<file path="config.mk">
export PLATFORM = ihp-sg13g2
export DESIGN_NAME = ex_muldiv_sequencer
export DESIGN_NICKNAME = d
export VERILOG_FILES = /design/src/rtl/mdu_pkg.sv /design/src/rtl/mdu_sign_fix.sv /design/src/rtl/ex_muldiv_sequencer.sv
export SDC_FILE = /design/constraint.sdc
export NUM_CORES = 1
export LEC_CHECK = 0
export BUFFER_PORTS_ARGS = -buffer_cell sg13g2_buf_2
export CORE_ASPECT_RATIO = 0.75
export CORE_UTILIZATION = 35
export CTS_CLUSTER_DIAMETER = 30
export DETAILED_ROUTE_END_ITERATION = 6
export GPL_TIMING_DRIVEN = 0
export HOLD_SLACK_MARGIN = 0.03
export PLACE_DENSITY = 0.6
export SETUP_SLACK_MARGIN = 0.15
export SLEW_MARGIN = 20
export SYNTH_ARGS = -nofsm -noshare
export SYNTH_HDL_FRONTEND = slang
export SYNTH_SLANG_ARGS = --single-unit
</file>
<file path="constraint.sdc">
create_clock -name clk -period 5.8 [get_ports clk]
set_input_delay 1.16 -clock clk [delete_from_list [all_inputs] [get_ports clk]]
set_output_delay 1.16 -clock clk [all_outputs]
set_load 0.05 [all_outputs]
</file>
<file path="src/rtl/mdu_pkg.sv">
// Shared definitions for the EX-stage multiply/divide sequencer:
// op encoding, sequencer state encoding and the default datapath width.
package mdu_pkg;

    localparam int DATA_W_DEF = 32;

    localparam logic [2:0] MDU_NONE  = 3'd0;
    localparam logic [2:0] MDU_MULT  = 3'd1;
    localparam logic [2:0] MDU_MULTU = 3'd2;
    localparam logic [2:0] MDU_DIV   = 3'd3;
    localparam logic [2:0] MDU_DIVU  = 3'd4;
    localparam logic [2:0] MDU_MTHI  = 3'd5;
    localparam logic [2:0] MDU_MTLO  = 3'd6;
    localparam logic [2:0] MDU_RSVD  = 3'd7;

    typedef enum logic [1:0] {
        IDLE    = 2'd0,
        RUN_MUL = 2'd1,
        RUN_DIV = 2'd2,
        FINISH  = 2'd3
    } mdu_state_e;

    // True for every op the sequencer acts on; NONE and the reserved code are bubbles.
    function automatic logic mdu_op_active(input logic [2:0] op);
        return (op != MDU_NONE) && (op != MDU_RSVD);
    endfunction

endpackage

</file>
<file path="src/rtl/mdu_sign_fix.sv">
// Conditional two's-complement negate. Used as |x| on the operand side
// (i_neg = signed op & sign bit) and as sign correction on the result side.
module mdu_sign_fix #(
    parameter int W = 32
) (
    input  logic [W-1:0] i_val,
    input  logic         i_neg,
    output logic [W-1:0] o_val
);

    assign o_val = i_neg ? (~i_val + {{(W-1){1'b0}}, 1'b1}) : i_val;

endmodule

</file>
<file path="src/rtl/ex_muldiv_sequencer.sv">
// Iterative multiply/divide sequencer beside the EX-stage ALU; owns HI/LO.
// Shift-add multiply (64-bit accumulator) and restoring divide, one step per
// cycle, then a single FINISH cycle that applies sign correction and writes HI/LO.
// Optional build macro MDU_EARLY_TERM_EN: multiply leaves RUN_MUL as soon as the
// remaining multiplier bits are all zero (divide timing is unaffected).
module ex_muldiv_sequencer
    import mdu_pkg::*;
#(
    parameter int DATA_W = DATA_W_DEF
) (
    input  logic              clk,
    input  logic              rst_n,
    input  logic              op_valid,
    input  logic [2:0]        op,
    input  logic [DATA_W-1:0] operand_a,
    input  logic [DATA_W-1:0] operand_b,
    input  logic              mf_req,
    output logic              busy,
    output logic              stall,
    output logic [DATA_W-1:0] hi,
    output logic [DATA_W-1:0] lo,
    output logic              div_by_zero
);

    // Iteration count always equals the datapath width.
    localparam int STEPS = DATA_W;
    localparam int CNT_W = $clog2(STEPS);
    localparam logic [CNT_W-1:0] LAST_STEP = CNT_W'(STEPS - 1);

    mdu_state_e r_state;
    mdu_state_e w_next;

    logic                r_busy;
    logic                r_dbz;
    logic [DATA_W-1:0]   r_hi;
    logic [DATA_W-1:0]   r_lo;
    logic [CNT_W-1:0]    r_cnt;
    logic [2*DATA_W-1:0] r_acc;      // product accumulator
    logic [2*DATA_W-1:0] r_mcand;    // multiplicand, shifted left each step
    logic [DATA_W-1:0]   r_work;     // multiplier (shifts right) or dividend/quotient (shifts left)
    logic [DATA_W-1:0]   r_divisor;
    logic [DATA_W-1:0]   r_rem;      // partial remainder; always < divisor after a step
    logic [DATA_W-1:0]   r_a_orig;   // unmodified dividend for the divide-by-zero result
    logic                r_b_zero;
    logic                r_is_mul;
    logic                r_sign_q;
    logic                r_sign_r;

    logic                w_accept;
    logic                w_is_mul_op;
    logic                w_is_div_op;
    logic                w_signed_op;
    logic                w_cnt_last;
    logic                w_mul_last;
    logic                w_div_ge;
    logic [DATA_W-1:0]   w_abs_a;
    logic [DATA_W-1:0]   w_abs_b;
    logic [DATA_W-1:0]   w_q_fix;
    logic [DATA_W-1:0]   w_r_fix;
    logic [DATA_W-1:0]   w_div_diff;
    logic [DATA_W:0]     w_div_shift;   // 33-bit trial remainder
    logic [2*DATA_W-1:0] w_acc_next;
    logic [2*DATA_W-1:0] w_prod_fix;

    // Ops are only sampled in IDLE; anything presented while busy is held off by stall.
    assign w_accept    = (r_state == IDLE) && op_valid && mdu_op_active(op);
    assign w_is_mul_op = (op == MDU_MULT) || (op == MDU_MULTU);
    assign w_is_div_op = (op == MDU_DIV)  || (op == MDU_DIVU);
    assign w_signed_op = (op == MDU_MULT) || (op == MDU_DIV);

    mdu_sign_fix #(.W(DATA_W)) u_abs_a (
        .i_val (operand_a),
        .i_neg (w_signed_op & operand_a[DATA_W-1]),
        .o_val (w_abs_a)
    );

    mdu_sign_fix #(.W(DATA_W)) u_abs_b (
        .i_val (operand_b),
        .i_neg (w_signed_op & operand_b[DATA_W-1]),
        .o_val (w_abs_b)
    );

    mdu_sign_fix #(.W(2*DATA_W)) u_neg_prod (
        .i_val (r_acc),
        .i_neg (r_sign_q),
        .o_val (w_prod_fix)
    );

    mdu_sign_fix #(.W(DATA_W)) u_neg_quo (
        .i_val (r_work),
        .i_neg (r_sign_q),
        .o_val (w_q_fix)
    );

    mdu_sign_fix #(.W(DATA_W)) u_neg_rem (
        .i_val (r_rem),
        .i_neg (r_sign_r),
        .o_val (w_r_fix)
    );

    assign w_acc_next  = r_work[0] ? (r_acc + r_mcand) : r_acc;
    assign w_div_shift = {r_rem, r_work[DATA_W-1]};
    assign w_div_ge    = (w_div_shift >= {1'b0, r_divisor});
    // When the trial succeeds the difference is below the divisor, so W bits suffice.
    assign w_div_diff  = w_div_shift[DATA_W-1:0] - r_divisor;
    assign w_cnt_last  = (r_cnt == LAST_STEP);

`ifdef MDU_EARLY_TERM_EN
    // Bits above the one consumed this step are what remain after the shift.
    assign w_mul_last = w_cnt_last || (r_work[DATA_W-1:1] == {(DATA_W-1){1'b0}});
`else
    assign w_mul_last = w_cnt_last;
`endif

    assign busy        = r_busy;
    assign hi          = r_hi;
    assign lo          = r_lo;
    assign div_by_zero = r_dbz;
    assign stall       = r_busy & ((op_valid & mdu_op_active(op)) | mf_req);

    // Sequencer state register
    always_ff @(posedge clk or negedge rst_n) begin
        if (!rst_n) begin
            r_state <= IDLE;
        end else begin
            r_state <= w_next;
        end
    end

    // Next-state selection: accept, iterate, finish
    always_comb begin
        w_next = r_state;
        case (r_state)
            IDLE: begin
                if (w_accept && w_is_mul_op) begin
                    w_next = RUN_MUL;
                end else if (w_accept && w_is_div_op) begin
                    w_next = RUN_DIV;
                end else begin
                    w_next = IDLE;
                end
            end
            RUN_MUL: begin
                if (w_mul_last) begin
                    w_next = FINISH;
                end else begin
                    w_next = RUN_MUL;
                end
            end
            RUN_DIV: begin
                if (w_cnt_last) begin
                    w_next = FINISH;
                end else begin
                    w_next = RUN_DIV;
                end
            end
            FINISH:  w_next = IDLE;
            default: w_next = IDLE;
        endcase
    end

    // Operand capture, per-step iteration and HI/LO write-back
    always_ff @(posedge clk or negedge rst_n) begin
        if (!rst_n) begin
            r_busy    <= 1'b0;
            r_dbz     <= 1'b0;
            r_hi      <= {DATA_W{1'b0}};
            r_lo      <= {DATA_W{1'b0}};
            r_cnt     <= {CNT_W{1'b0}};
            r_acc     <= {(2*DATA_W){1'b0}};
            r_mcand   <= {(2*DATA_W){1'b0}};
            r_work    <= {DATA_W{1'b0}};
            r_divisor <= {DATA_W{1'b0}};
            r_rem     <= {DATA_W{1'b0}};
            r_a_orig  <= {DATA_W{1'b0}};
            r_b_zero  <= 1'b0;
            r_is_mul  <= 1'b0;
            r_sign_q  <= 1'b0;
            r_sign_r  <= 1'b0;
        end else begin
            r_dbz <= 1'b0;
            case (r_state)
                IDLE: begin
                    if (w_accept) begin
                        if (op == MDU_MTHI) begin
                            r_hi <= operand_a;
                        end else if (op == MDU_MTLO) begin
                            r_lo <= operand_a;
                        end else begin
                            r_busy    <= 1'b1;
                            r_is_mul  <= w_is_mul_op;
                            r_sign_q  <= w_signed_op & (operand_a[DATA_W-1] ^ operand_b[DATA_W-1]);
                            r_sign_r  <= w_signed_op & operand_a[DATA_W-1];
                            r_a_orig  <= operand_a;
                            r_b_zero  <= (operand_b == {DATA_W{1'b0}});
                            r_acc     <= {(2*DATA_W){1'b0}};
                            r_mcand   <= {{DATA_W{1'b0}}, w_abs_a};
                            r_work    <= w_is_mul_op ? w_abs_b : w_abs_a;
                            r_divisor <= w_abs_b;
                            r_rem     <= {DATA_W{1'b0}};
                            r_cnt     <= {CNT_W{1'b0}};
                        end
                    end
                end
                RUN_MUL: begin
                    r_acc   <= w_acc_next;
                    r_mcand <= {r_mcand[2*DATA_W-2:0], 1'b0};
                    r_work  <= {1'b0, r_work[DATA_W-1:1]};
                    r_cnt   <= r_cnt + CNT_W'(1);
                end
                RUN_DIV: begin
                    r_rem  <= w_div_ge ? w_div_diff : w_div_shift[DATA_W-1:0];
                    r_work <= {r_work[DATA_W-2:0], w_div_ge};
                    r_cnt  <= r_cnt + CNT_W'(1);
                end
                FINISH: begin
                    r_busy <= 1'b0;
                    if (r_is_mul) begin
                        {r_hi, r_lo} <= w_prod_fix;
                    end else if (r_b_zero) begin
                        r_hi  <= r_a_orig;
                        r_lo  <= {DATA_W{1'b1}};
                        r_dbz <= 1'b1;
                    end else begin
                        r_hi <= w_r_fix;
                        r_lo <= w_q_fix;
                    end
                end
                default: begin
                    r_busy <= 1'b0;
                end
            endcase
        end
    end

endmodule

</file>
==> results by stage, run 1 <==
Die:
- Once the floorplan was initialized, standard cells occupied 35.4% of the core.
- The row count is 83.
- The I/O pin count is 138.
- The number of tap cells inserted is 0.
- The die extent in y is 352 um.
- Measured along the x axis, the die boundary spans between 400 and 500 um.
- The floorplan step defined a core boundary enclosing 0.132 sq mm.
- The floorplan step defined a die boundary enclosing 0.161 sq mm.

Pwr:
- In this run, flip-flops and latches consume 27.8% of the power.
- The analysis attributes to cell leakage a power of approximately 5100 nW.
- The power share of the combinational group is 43.6%.
- After layout, the design draws a total of 16.5 mW.
- The internal power of the cells is 10.3 mW.
- The maximum resistive drop on vdd is 0.0167 V.
- Summed over all nets, the switching power comes to 6.17 mW.
- The power share of the clock group is 28.6%.
- The switching share of power is between 30% and 40%.
- Power spread over the standard cell area amounts to roughly 290 mW/mm^2.

STA:
- The hold violation total from the final report is 0.
- Timing would allow up to 221 MHz.
- Between clock sinks in the finished design, the worst skew comes to 0.0177 ns.
- The worst pin sits at a relative slew slack of 79.4%.
- For the pin with the worst max-slew slack, the measured transition is 0.515 ns.
- Setup violations remaining at the end of the flow were counted as 0.
- The final clock period utilization by the worst path is roughly 78%.
- The slack of the critical path is 1.28 ns.
- Counting I/O delays and the setup requirement, the final critical path takes 4.52 ns.
- The number of max-fanout violations in the final report is 1.
- The number of max-slew violations in the final report is 0.
- Setup repair after global routing left no endpoint under its margin.

Critical path:
- By startpoint and endpoint, the worst setup path is classified as input pin to register.
- Setup slack on the worst reg-to-reg path comes out at about 1.5 ns.
- The startpoint type of the worst setup path is an input pin.
- Traced cell by cell, the critical path runs through buf_4, nor4_2, nand4_1, nor4_1, nand2_2, or2_1, or2_1, buf_4, nor3_2, nor2b_1, nor2b_1, nand2b_1, nor3_1, nand2b_2, or2_1, buf_1, nor3_1, nor2b_1, o21ai_1, o21ai_1, a221oi_1, nor2_1.
- The worst register-to-register path ends at r_rem[2].
- The cell with the biggest individual delay on the critical path is nand4_1.
- The worst register-to-register path has a depth of 26.
- The worst register-to-register path begins at r_work[31].
- The worst path arrival time is 4.73 ns.
- STA puts the critical path data required time at 6.01 ns.
- The worst-path maximum fanout is 6.
- The critical path starts at operand_b[0].
- In this design, the stage delay of the slowest critical-path cell is between 0.3 and 0.4 ns.
- STA classifies the critical path endpoint as a register.

Run status:
- The run finished, with violations left.
- The checks that failed: max-fanout violations.

Global route:
- The leftover overflow at the end of global routing is 0.
- The pin count of the biggest net entering global routing is 17.
- The number of antenna violations at the first check in global routing is 0.
- The first global-routing pass estimated 217 mm of wire.
- The via count of the first global-routing pass is 26.4k.
- In the global route stage, overall resource usage came out at 12.3%.

Route:
- In the routed layout, each cell is associated on average with a via count of 6.54.
- After detailed routing, the number of remaining DRC violations is 0.
- The post-route antenna net violation count is 0.
- The starting DRC count in detailed routing is 1,973.
- Summing over every cut layer, the via total after detailed routing is about 26k.
- Before antenna repair, the detailed router went through 5 iterations.
- After detailed routing, the total wire length is 155 mm.
- Dividing the detail-routed wire length by the instance count gives 38.8 um.

Clock network:
- The buffers inserted during post-CTS setup optimization is 0.
- The count of hold buffers inserted by post-cts repair is 0.
- The latest clock arrival within the worst-skew pair is 0.35 ns.
- The largest buffer count on any clock path is 3.
- Clock-pin slew was measured on the worst setup and hold paths at 0.02 ns.
- Counting the buffers created by CTS gives 119.
- The number of sinks driven by the clock tree is ~330.
- The tree is rooted in a buf_16.
- The H-tree generated during clock tree synthesis spans 4 levels.
- TritonCTS built the clock tree.
- The number of gates resized after CTS was 0.

Worst hold path:
- Along the worst hold path, the cell count comes to 2.
- For hold timing, the worst endpoint is r_cnt[4].
- The worst min-delay path class is register to register.
- The worst min-delay path startpoint is r_cnt[4].

Place:
- Detailed placement ended at an HPWL of about 130 mm.
- The number of input and output port buffers inserted is 99.
- The last weighted congestion value of the routability-driven placer is between 0.5 and 0.6.
- Prior to clock tree synthesis, the placed netlist has a worst setup slack of 0.957 ns.

Synthesis:
- After Yosys synthesis, and, or, nand and nor cells account for between 20% and 30% of the synthesized area.
- The share of synthesized area in the top cell type comes to 34.9%.
- Synthesis produced a netlist with a net count of 3,502.
- Counting flops and latches in the post-synthesis netlist gives 333.
- The combinational family with the most area after synthesis is simple AND/OR/NAND/NOR gates.
- The post-synthesis compound-gate area fraction is roughly 20%.
- Yosys attributes the largest share of cell area to dfrbpq_1 35%, o21ai_1 8.5%, xnor2_1 6.8%, buf_1 6.1%, nand2_1 5.3%.
- The average instance in the mapped netlist occupies 13.6 sq um.
- The sequential cell area fraction in the yosys report is 34.9%.
- In this run, distinct cell masters in the synthesized netlist total 40.
- The multiplexer fraction of the synthesized cell area is around 3.5%.
- Synthesis handed over a netlist of 3,431 instances.
- The cell taking the most area after synthesis is dfrbpq_1.
- The total standard cell area after synthesis is 0.0468 sq mm.
- The synthesized-area fraction occupied by xor and xnor cells is a little over a tenth.
- For this run, the number of Yosys warnings is 1.

Final layout:
- The share of layout cells above drive strength 1 is 10.7%.
- Summing all flip-flop and latch instances after layout gives 0.0163 sq mm.
- The repair_antennas step left the layout with diodes totalling 0.
- After the last flow step, the layout net total stands at 3,982.
- The multi-input combinational cells in the finished layout cover a total of 0.0256 sq mm.
- The layout-stage area growth over the synthesis result is 20.2%.
- After filler insertion, the fill cell instance count of the layout stands at 8,155.

Run:
- The reported max-cap violation count is 0.
[registers in the layout, indices dropped and copies added, names as in the netlist, 5 cells and up]
signal     cells
hi            32
lo            32
r_a_orig      32
r_acc         64
r_cnt          5
r_divisor     32
r_mcand       64
r_rem         32
r_work        32
[metal layers]
metal | track usage, % | up-vias | share of wire [%] | routed length (um)
Metal1 | - | 12800 | - | -
Metal2 | 21.8 | 12400 | 37 | 57900
Metal3 | 25.5 | 918 | 57 | 87900
Metal4 | 0.420 | 93 | 4.1 | 6290
Metal5 | 0.703 | - | 1.9 | 2910
[placed cells by master, fill, tap and decap left out, types with 38 or more instances in the layout]
cell type	netlist	final
nand3_1	40	40
xnor2_1	219	219
a21o_1	59	59
a221oi_1	78	78
inv_1	142	170
or2_1	52	52
buf_1	392	652
nor2_1	252	252
dfrbpq_1	333	333
nand2b_1	75	75
buf_2	23	122
a22oi_1	112	112
xor2_1	121	121
nand2_1	342	342
inv_2	5	38
mux2_1	89	89
buf_16	3	134
a21oi_1	241	241
and2_1	41	41
nor2b_1	99	99
nor3_1	62	62
o21ai_1	438	438
[stage by stage]
| stage | util, % | hold slack, ns | area, sq um | TNS (ns) | instances |
|---|---|---|---|---|---|
| 2_1_floorplan | - | 0.260 | 46800 | 0 | 3431 |
| 3_3_place_gp | 36.0 | 0.273 | 47700 | -37.27 | 3530 |
| 3_5_place_dp | 37.5 | 0.275 | 49600 | 0 | 3790 |
| 4_1_cts | 42.5 | 0.280 | 56200 | 0 | 3998 |
| 5_1_grt | 42.5 | 0.296 | 56200 | 0 | 3998 |
| 6_report | 42.5 | 0.286 | 56200 | 0 | 3998 |
[worst max-delay path, delay by kind of cell]
| kind | cells | cell delay [ns] |
|---|---|---|
| AOI/OAI and AO/OA | 3 | 0.41 |
| buffers and inverters | 3 | 0.26 |
| and+or+nand+nor | 16 | 2.90 |
[cell usage after synthesis]
master / number
a21o_1: 59
a22oi_1: 112
nand2b_2: 3
or2_1: 52
dfrbpq_1: 333
mux2_1: 89
buf_1: 392
and3_1: 14
or2_2: 2
nor3_2: 7
inv_1: 142
nor2_2: 31
xor2_1: 121
o21ai_1: 438
xnor2_1: 219
inv_2: 5
nor2_1: 252
buf_2: 23
nor2b_2: 6
nor3_1: 62
nand2b_1: 75
a221oi_1: 78
or4_1: 10
and4_1: 2
buf_8: 22
nor4_2: 9
buf_16: 3
nand3b_1: 10
a21oi_2: 4
or3_1: 30
nor4_1: 14
a21oi_1: 241
nand3_1: 40
or3_2: 1
and2_1: 41
nor2b_1: 99
nand2_2: 4
buf_4: 29
nand4_1: 15
nand2_1: 342
[final cells by class]
type | count | area share (%)
plain buffers | 469 | 7.34
clock buffers | 143 | 11.1
clock inverters | 65 | 0.774
inverters | 147 | 1.44
multi-input cells | 2482 | 45.4
flip-flops and latches | 333 | 29.0
repair buffers | 359 | 4.95
[cells by family (layout without fill, tap and decap cells)]
logic type / Yosys count / after routing
flip-flops: 333 / 333
XOR/XNOR: 340 / 340
AO/OA/AOI/OAI: 932 / 932
multiplexers: 89 / 89
AND/OR/NAND/NOR: 1121 / 1121
buffers and inverters: 616 / 1183
[worst max-delay path by stage]
stage                       endpoint  slack (ns)  cells past startpoint
after floorplan           r_work[30]        2.08                     22
after global placement     r_rem[11]       -0.31                      1
after detailed placement  r_work[31]        0.96                     22
after CTS                 r_work[31]        1.37                     22
after global routing      r_work[31]        0.98                     22
final                     r_work[31]        1.28                     22
[power groups by stage]
| stage | logic, mW | registers [mW] | clock network (mW) |
|---|---|---|---|
| 6_report | 7.21 | 4.59 | 4.72 |
| 5_1_grt | 7.66 | 4.64 | 4.83 |
| 4_1_cts | 7.00 | 4.59 | 4.69 |
| 3_5_place_dp | 6.95 | 4.60 | 0 |
| 3_3_place_gp | 6.48 | 4.64 | 0 |
| 2_1_floorplan | 4.28 | 4.87 | 0 |
(Power assumes the default switching activity.)
==> run 2: changes to the inputs <==
- clock period: 5.8 -> 4.4 ns (I/O delays scaled with it)
==> run 2 against run 1 <==
Compared with the run above:
- the run still ends with max-fanout violations unresolved
- core utilization about the same
- routed wire length about the same
- setup slack got worse by 0.90 ns
- design area increased by 0.11%
- flip-flop and latch count unchanged
- combinational power increased by 32%
- cell count about the same
- clock skew decreased by 0.0012 ns
- largest power group unchanged
==> results by stage, run 2 (synthesis results as in run 1) <==
STA:
- The number of max-slew violations in the final report is 0 (unchanged).
- The relative max-transition margin is 80.4% (+0.95 points).
- The final setup violation count is 0 (unchanged).
- The post-route clock skew came to 0.0165 ns (-0.00121 ns).
- The highest attainable clock frequency is ~250 MHz.
- The hold violation total from the final report was 0 (unchanged).
- The slew of the pin with the lowest slew margin was 0.492 ns (-0.0238 ns).
- The final clock period utilization by the worst path is around nine tenths.
- Setup repair after global routing left no endpoint under its margin.
- The final critical-path required period is 4.02 ns.
- The final total negative setup slack is 0 ns (unchanged).
- The number of max-fanout violations in the final report is 1 (unchanged).
- The tightest hold margin came to 0.285 ns (-0.000815 ns).

Worst hold path:
- The worst min-delay path class is register to register.

Pwr:
- The internal power of the cells is 13.7 mW (+32%).
- The leakage dissipation is 5120 nW (about the same).
- The switching share of power is 37.3% (-0.055 points).
- The maximum resistive drop on vdd was 0.0221 V (+32%).
- The power share of the clock group is 28.5% (about the same).
- The share of total power in sequential cells came to 27.8% (about the same).
- The net load switching power was 8.12 mW (+32%).
- The power share of the combinational group is 43.7% (about the same).
- The power density over the cells was 387 mW/mm^2 (+32%).

Place:
- The last weighted congestion value of the routability-driven placer came to 0.537 (unchanged).
- The cell area after placement is 0.0496 sq mm (unchanged).
- The number of input and output port buffers inserted is 99 (unchanged).
- The detailed-placement wirelength estimate came to 128 mm (unchanged).

Global route:
- The total global-route track usage is 12.3% (about the same).
- The via count of the first global-routing pass was 26.4k (unchanged).
- The leftover overflow at the end of global routing was 0 (unchanged).
- The pin count of the biggest net entering global routing came to 17 (unchanged).
- The number of antenna violations at the first check in global routing is 0 (unchanged).
- The global-route wire length before repair is 217 mm (unchanged).

Die:
- The die extent in y is 352 um (unchanged).
- The die width was 457 um (unchanged).
- The area of the core region came to 0.132 sq mm (unchanged).
- The row count is 83 (unchanged).
- The die area is 0.161 sq mm (unchanged).
- The initial core utilization is 35.4% (unchanged).
- The number of tap cells inserted is 0 (unchanged).
- The I/O pin count came to 138 (unchanged).

Clock network:
- The number of buffers inserted during clock tree synthesis is 119 (unchanged).
- The clock tree from TritonCTS is done.
- The number of sinks driven by the clock tree is 333 (unchanged).
- The tree is rooted in a buf_16.
- The largest buffer count on any clock path was 3 (unchanged).
- The count of hold buffers inserted by post-cts repair is 0 (unchanged).
- The clock-pin slew reported for the worst setup and hold paths after clock tree synthesis is 0.02 ns (about the same).
- The CTS H-tree depth is 4 (unchanged).
- The latest clock arrival within the worst-skew pair came to 0.35 ns (about the same).

Run status:
- The checks that failed: max-fanout violations.
- The flow ran to the end, but the final reports show violations.

Critical path:
- STA classifies the critical path endpoint as a register.
- For this design, the slowest cell found on the critical path is nor4_1.
- The count of buffering cells on the critical path with inverters included is 4 (+1).
- Walking the worst path, the cells encountered are buf_4, nor4_2, nand4_1, buf_4, nor4_1, nand2_2, or2_1, or2_1, buf_4, nor3_2, nor2b_1, nor2b_1, nand2b_1, nor3_1, nand2b_2, or2_1, buf_1, nor3_1, nor2b_1, o21ai_1, o21ai_1, a221oi_1, nor2_1.
- The top cell family by delay on the critical path is simple AND/OR/NAND/NOR gates.
- The startpoint type of the worst setup path is an input pin.
- The data required time at the worst endpoint is 4.61 ns (-1.40 ns).
- The type of the worst setup path is input pin to register.
- The worst-path maximum fanout is 6 (unchanged).
- The largest stage delay on the critical path is 0.28 ns (-0.11 ns).
- The worst path arrival time is 4.23 ns (-0.50 ns).
- The setup slack of the most critical reg-to-reg path is 0.41 ns (-1.04 ns).

Route:
- The wire length per cell after detailed routing is 38.8 um (about the same).
- The number of vias in the routed layout is 26.1k (-0.088%).
- The number of iterations in the first detailed-routing pass is 5 (unchanged).
- The total wirelength of the detailed-routed design came to 155 mm (about the same).
- The post-route antenna net violation count came to 0 (unchanged).
- The final routed DRC violation total is 0 (unchanged).
- The starting DRC count in detailed routing came to 1,922 (-2.6%).
- The vias per cell is 6.53 (-0.16%).

Final layout:
- The number of nets in the finished design is 3,985 (+0.075%).
- The final core utilization is 42.5% (+0.047 points).
- From synthesis to final layout, the design area changed by 20.3%.
- The share of layout cells above drive strength 1 came to 10.8% (+0.14 points).
- The post-route cell area is 0.0563 sq mm (+0.11%).
- The number of antenna diodes came to 0 (unchanged).
- The largest registers in the layout are r_acc x64, r_mcand x64.
- The most common library cell in the layout ignoring fill and taps is buf_1.
- In the layout the commonest cells are 650 x buf_1, 438 x o21ai_1, 342 x nand2_1.

Run:
- The reported max-cap violation count is 0 (unchanged).
[run 2: cell types whose count changed in the layout (fill, tap and decap cells not counted)]
cell	change
buf_1	-2
buf_2	+3
buf_4	+1
buf_8	+1
nor4_1	-1
nor4_2	+1
[run 2: worst paths after layout]
check,from,endpoint,cells past startpoint
setup / recovery,operand_b[0],r_work[31],23
hold / removal,r_cnt[4],r_cnt[4],2
min in group asynchronous,rst_n,r_mcand[45],3
hold reg to reg,r_cnt[4],r_cnt[4],2
setup reg to reg,r_work[0],lo[28],23
max in group asynchronous,rst_n,r_divisor[24],7
[run 2: what timing repair did]
action                     in CTS  in global routing
setup endpoints to repair      10                 27
pin swaps                       1                  2
resized for setup               0                  4
setup buffers                   1                  2
[run 2: routing by layer]
metal	GRT usage (%)	wire [um]
Metal5	0.703	3120
Metal4	0.420	5980
Metal3	25.5	87700
Metal2	21.8	58300
[run 2: worst register-to-register path, delay by kind of cell (launching register included)]
family                    cells  stage delay, ns
AOI/OAI and AO/OA             2            0.30
and+or+nand+nor              16            2.85
buffers and inverters         4            0.46
DFF                           1            0.16
xor gates and xnor gates      1            0.09
[run 2: final cells by class]
type	instances	area, sq um
Buffer	469	4130
Clock buffer	143	6230
Clock inverter	65	435
Fill cell	8153	76100
Inverter	147	809
Multi-Input combinational cell	2482	25600
Sequential cell	333	16300
Timing Repair Buffer	362	2840
[run 2: stage by stage]
| step | setup slack, ns | std cells | total power [mW] |
|---|---|---|---|
| finish | 0.383 | 4001 | 21.8 |
| global route | 0.153 | 4001 | 22.6 |
| CTS | 0.255 | 3999 | 21.5 |
| detailed placement | -0.163 | 3790 | 15.2 |
| global placement | -1.43 | 3530 | 14.7 |
| floorplan | 0.957 | 3431 | 12.1 |
[run 2: power groups by stage]
stage	sequential [mW]	clock, mW	combinational [mW]
after floorplan	6.41	0	5.64
after global placement	6.12	0	8.54
after detailed placement	6.06	0	9.16
after CTS	6.04	6.18	9.24
after global routing	6.11	6.36	10.1
final	6.05	6.22	9.52
==> run 3: changes to the inputs <==
- CORE_MARGIN: default -> 30
==> run 3 against run 2 <==
Compared with the run above:
- the flow still finishes with violations (max-fanout violations)
- cell count decreased by 0.15%
- largest cell class unchanged
- highest routed layer unchanged
- routed wire length grew 2.0%
- clock power is 3.9% higher
- core utilization increased by 0.15 points
- sequential share of layout area fell by 0.10 points
- design area increased by 0.36%
- non-clock buffer count unchanged
- setup slack got worse by 0.096 ns
- die area rose by 13%
- largest power group unchanged
- sequential power about the same
- critical endpoint unchanged
- total power is 1.3% higher
- flip-flop and latch count stayed put
==> results by stage, run 3 (synthesis results as in run 1) <==
Run status:
- The run finished, with violations left.
- The final reports fail on max-fanout violations.

STA:
- The final clock period utilization by the worst path is 93.5% (+2.2 points).
- The relative max-transition margin was 79.7% (-0.74 points).
- The final critical-path required period was 4.11 ns (+0.0963 ns).
- The number of max-slew violations in the final report was 0 (unchanged).
- The highest attainable clock frequency was 243 MHz (-2.3%).
- The slew of the pin with the lowest slew margin is 0.510 ns (+0.0185 ns).
- The final setup violation count is 0 (unchanged).
- The number of max-fanout violations in the final report is 1 (unchanged).
- The post-route clock skew was 0.0107 ns (-0.00572 ns).
- The hold violation total from the final report is 0 (unchanged).
- Setup repair after global routing left no endpoint under its margin.

Global route:
- The leftover overflow at the end of global routing was 0 (unchanged).
- The via count of the first global-routing pass came to 26.2k (-0.80%).
- The pin count of the biggest net entering global routing was 17 (unchanged).
- The number of antenna violations at the first check in global routing was 0 (unchanged).
- The total global-route track usage is 11.0% (-1.3 points).
- The global-route wire length before repair is 218 mm (+0.29%).

Pwr:
- The share of total power in sequential cells came to 27.4% (-0.4 points).
- The net load switching power is 8.20 mW (+0.99%).
- The leakage dissipation is 5110 nW (-0.18%).
- The power share of the combinational group is 43.4% (-0.3 points).
- The internal power of the cells is 13.9 mW (+1.5%).
- The switching share of power was 37.2% (-0.13 points).
- The power share of the clock group is 29.2% (+0.7 points).
- The total power is 22.1 mW (+1.3%).
- The power density over the cells came to 391 mW/mm^2 (+0.97%).
- The maximum resistive drop on vdd is 0.0102 V (-54%).

Critical path:
- The setup path with the least slack is of type input pin to register.
- The most numerous cell type found on the critical path is nand2b_1.
- The top cell family by delay on the critical path is simple AND/OR/NAND/NOR gates.
- The largest stage delay on the critical path was 0.43 ns (+0.15 ns).
- The cell with the biggest individual delay on the critical path is nor4_1.
- The count of buffering cells on the critical path with inverters included is 3 (-1).
- The data required time at the worst endpoint is 4.62 ns (about the same).
- The critical path goes through buf_2, or4_1, buf_4, nor4_2, nand4_1, buf_2, or3_1, nor4_2, nand2b_2, nor4_1, and3_1, nor2b_1, nor2b_1, nand2b_1, nor3_1, nand2b_1, nor3_1, o21ai_1, nand2b_1, o21ai_1, a221oi_1, nor2_1.
- The type of element capturing the critical path is a register.
- The startpoint type of the worst setup path is an input pin.
- The worst-path maximum fanout is 6 (unchanged).
- The worst path arrival time is 4.33 ns (+0.10 ns).

Clock network:
- The clock-pin slew reported for the worst setup and hold paths after clock tree synthesis is 0.02 ns (about the same).
- The number of buffers inserted during clock tree synthesis is 118 (-0.84%).
- The CTS H-tree depth came to 4 (unchanged).
- The count of hold buffers inserted by post-cts repair is 0 (unchanged).
- The clock tree root buffer cell is buf_16.
- The clock tree from TritonCTS is done.
- The number of sinks driven by the clock tree is 333 (unchanged).
- The largest buffer count on any clock path is 3 (unchanged).
- The latest clock arrival within the worst-skew pair is 0.35 ns (about the same).

Route:
- The total wirelength of the detailed-routed design is 158 mm (+2.0%).
- The wire length per cell after detailed routing came to 39.6 um (+2.1%).
- The starting DRC count in detailed routing is 1,751 (-8.9%).
- The number of vias in the routed layout is 26.4k (+0.87%).
- The number of iterations in the first detailed-routing pass was 6 (+1).
- The final routed DRC violation total is 0 (unchanged).
- The vias per cell is 6.60 (+1.0%).
- The post-route antenna net violation count is 0 (unchanged).

Final layout:
- The final core utilization was 42.7% (+0.15 points).
- The number of nets in the finished design is 3,984 (-0.025%).
- The largest registers in the layout are r_acc x64, r_mcand x64.
- The fill cell total of the finished layout is 8,162 (+0.11%).
- The layout-stage area growth over the synthesis result is 20.7%.
- The area of the multi-input gates is 0.0256 sq mm (unchanged).
- The share of layout cells above drive strength 1 is 10.7% (-0.11 points).
- Leaving out fill and tap cells, the most frequent cell in the layout is buf_1.
- Leaving out fill and tap cells, the most frequent cells in the layout are 650 x buf_1, 438 x o21ai_1, 342 x nand2_1.
- The number of antenna diodes came to 0 (unchanged).
- The sequential cell area was 0.0163 sq mm (unchanged).

Die:
- The area of the core region is 0.132 sq mm (unchanged).
- The die extent in y is 377 um (+7.1%).
- The die area is 0.182 sq mm (+13%).
- The number of tap cells inserted is 0 (unchanged).
- The row count is 83 (unchanged).
- The I/O pin count is 138 (unchanged).
- The initial core utilization was 35.4% (unchanged).
- The die width is 482 um (+5.5%).

Place:
- The number of input and output port buffers inserted is 99 (unchanged).
- The detailed-placement wirelength estimate is 130 mm (+1.7%).
- The last weighted congestion value of the routability-driven placer is 0.542 (+0.97%).

Run:
- The reported max-cap violation count is 0 (unchanged).

Worst hold path:
- The worst min-delay path class is register to register.
==> run 3: cell types whose count changed in the layout (fill, tap and decap cells not counted), sizes merged <==
cell  change
inv      -17
buf      +11
==> run 3: cell type report <==
cell class / count / share of cell area, %
plain buffers: 469 / 7.31
clock buffers: 154 / 11.6
clock inverters: 48 / 0.555
inverters: 147 / 1.43
multi-input cells: 2482 / 45.2
flip-flops and latches: 333 / 28.9
repair buffers: 362 / 5.02
==> run 3: worst paths after layout <==
kind / from / to / slack, ns / cells past startpoint
setup / recovery: operand_a[1] / r_work[31] / 0.29 / 22
min in group asynchronous: rst_n / r_mcand[45] / 1.15 / 3
hold reg to reg: r_cnt[4] / r_cnt[4] / 0.29 / 2
setup reg to reg: r_rem[10] / r_rem[20] / 0.49 / 26
max in group asynchronous: rst_n / r_a_orig[25] / 2.27 / 6
hold / removal: r_cnt[4] / r_cnt[4] / 0.29 / 2
==> run 3: timing repair <==
action / 4_1_cts / 5_1_grt
endpoints found under the setup margin: 1 / 28
hold endpoints to repair: 0 / 0
pin swaps: 1 / 2
setup buffers: 0 / 2
gates resized for setup: 0 / 4
==> run 3: per-stage QoR <==
step	setup WS (ns)	std cells	instance area, sq um	TNS [ns]	hold slack [ns]
finish	0.287	3995	56500	0	0.287
CTS	0.176	3993	56500	0	0.284
floorplan	0.957	3431	46800	0	0.260
global route	0.187	3995	56500	0	0.293
global placement	-1.38	3530	47700	-364.66	0.273
detailed placement	-0.140	3791	49600	-0.243	0.278
==> run 3: routing by layer <==
metal	part of all wire [%]	global-route usage (%)	vias up	wire, um
Metal5	2.7	0.888	-	4300
Metal1	-	-	12700	-
Metal4	3.9	0.266	154	6130
Metal3	56	22.9	1019	88200
Metal2	38	19.2	12400	59500
==> run 3: power by group through the flow <==
stage / clock, mW / combinational, mW / sequential [mW]
5_1_grt: 6.57 / 10.1 / 6.10
4_1_cts: 6.41 / 9.26 / 6.04
2_1_floorplan: 0 / 5.64 / 6.41
6_report: 6.46 / 9.57 / 6.05
3_3_place_gp: 0 / 8.55 / 6.12
3_5_place_dp: 0 / 9.18 / 6.06
==> run 3: worst register-to-register path, stage delays in order (launching register included) <==
cell      delay, ns
dfrbpq_1       0.17
buf_4          0.08
buf_1          0.17
nor2b_1        0.11
nor4_2         0.18
nand4_1        0.15
nor2_2         0.10
a221oi_1       0.12
or2_1          0.15
buf_8          0.08
a221oi_1       0.32
buf_4          0.21
a21oi_2        0.05
nor3_2         0.14
o21ai_1        0.16
a221oi_1       0.27
nor2_2         0.11
o21ai_1        0.19
a21oi_2        0.10
a221oi_1       0.18
nor4_2         0.09
buf_8          0.10
buf_8          0.08
buf_2          0.18
nor3_2         0.11
xnor2_1        0.11
o21ai_1        0.06
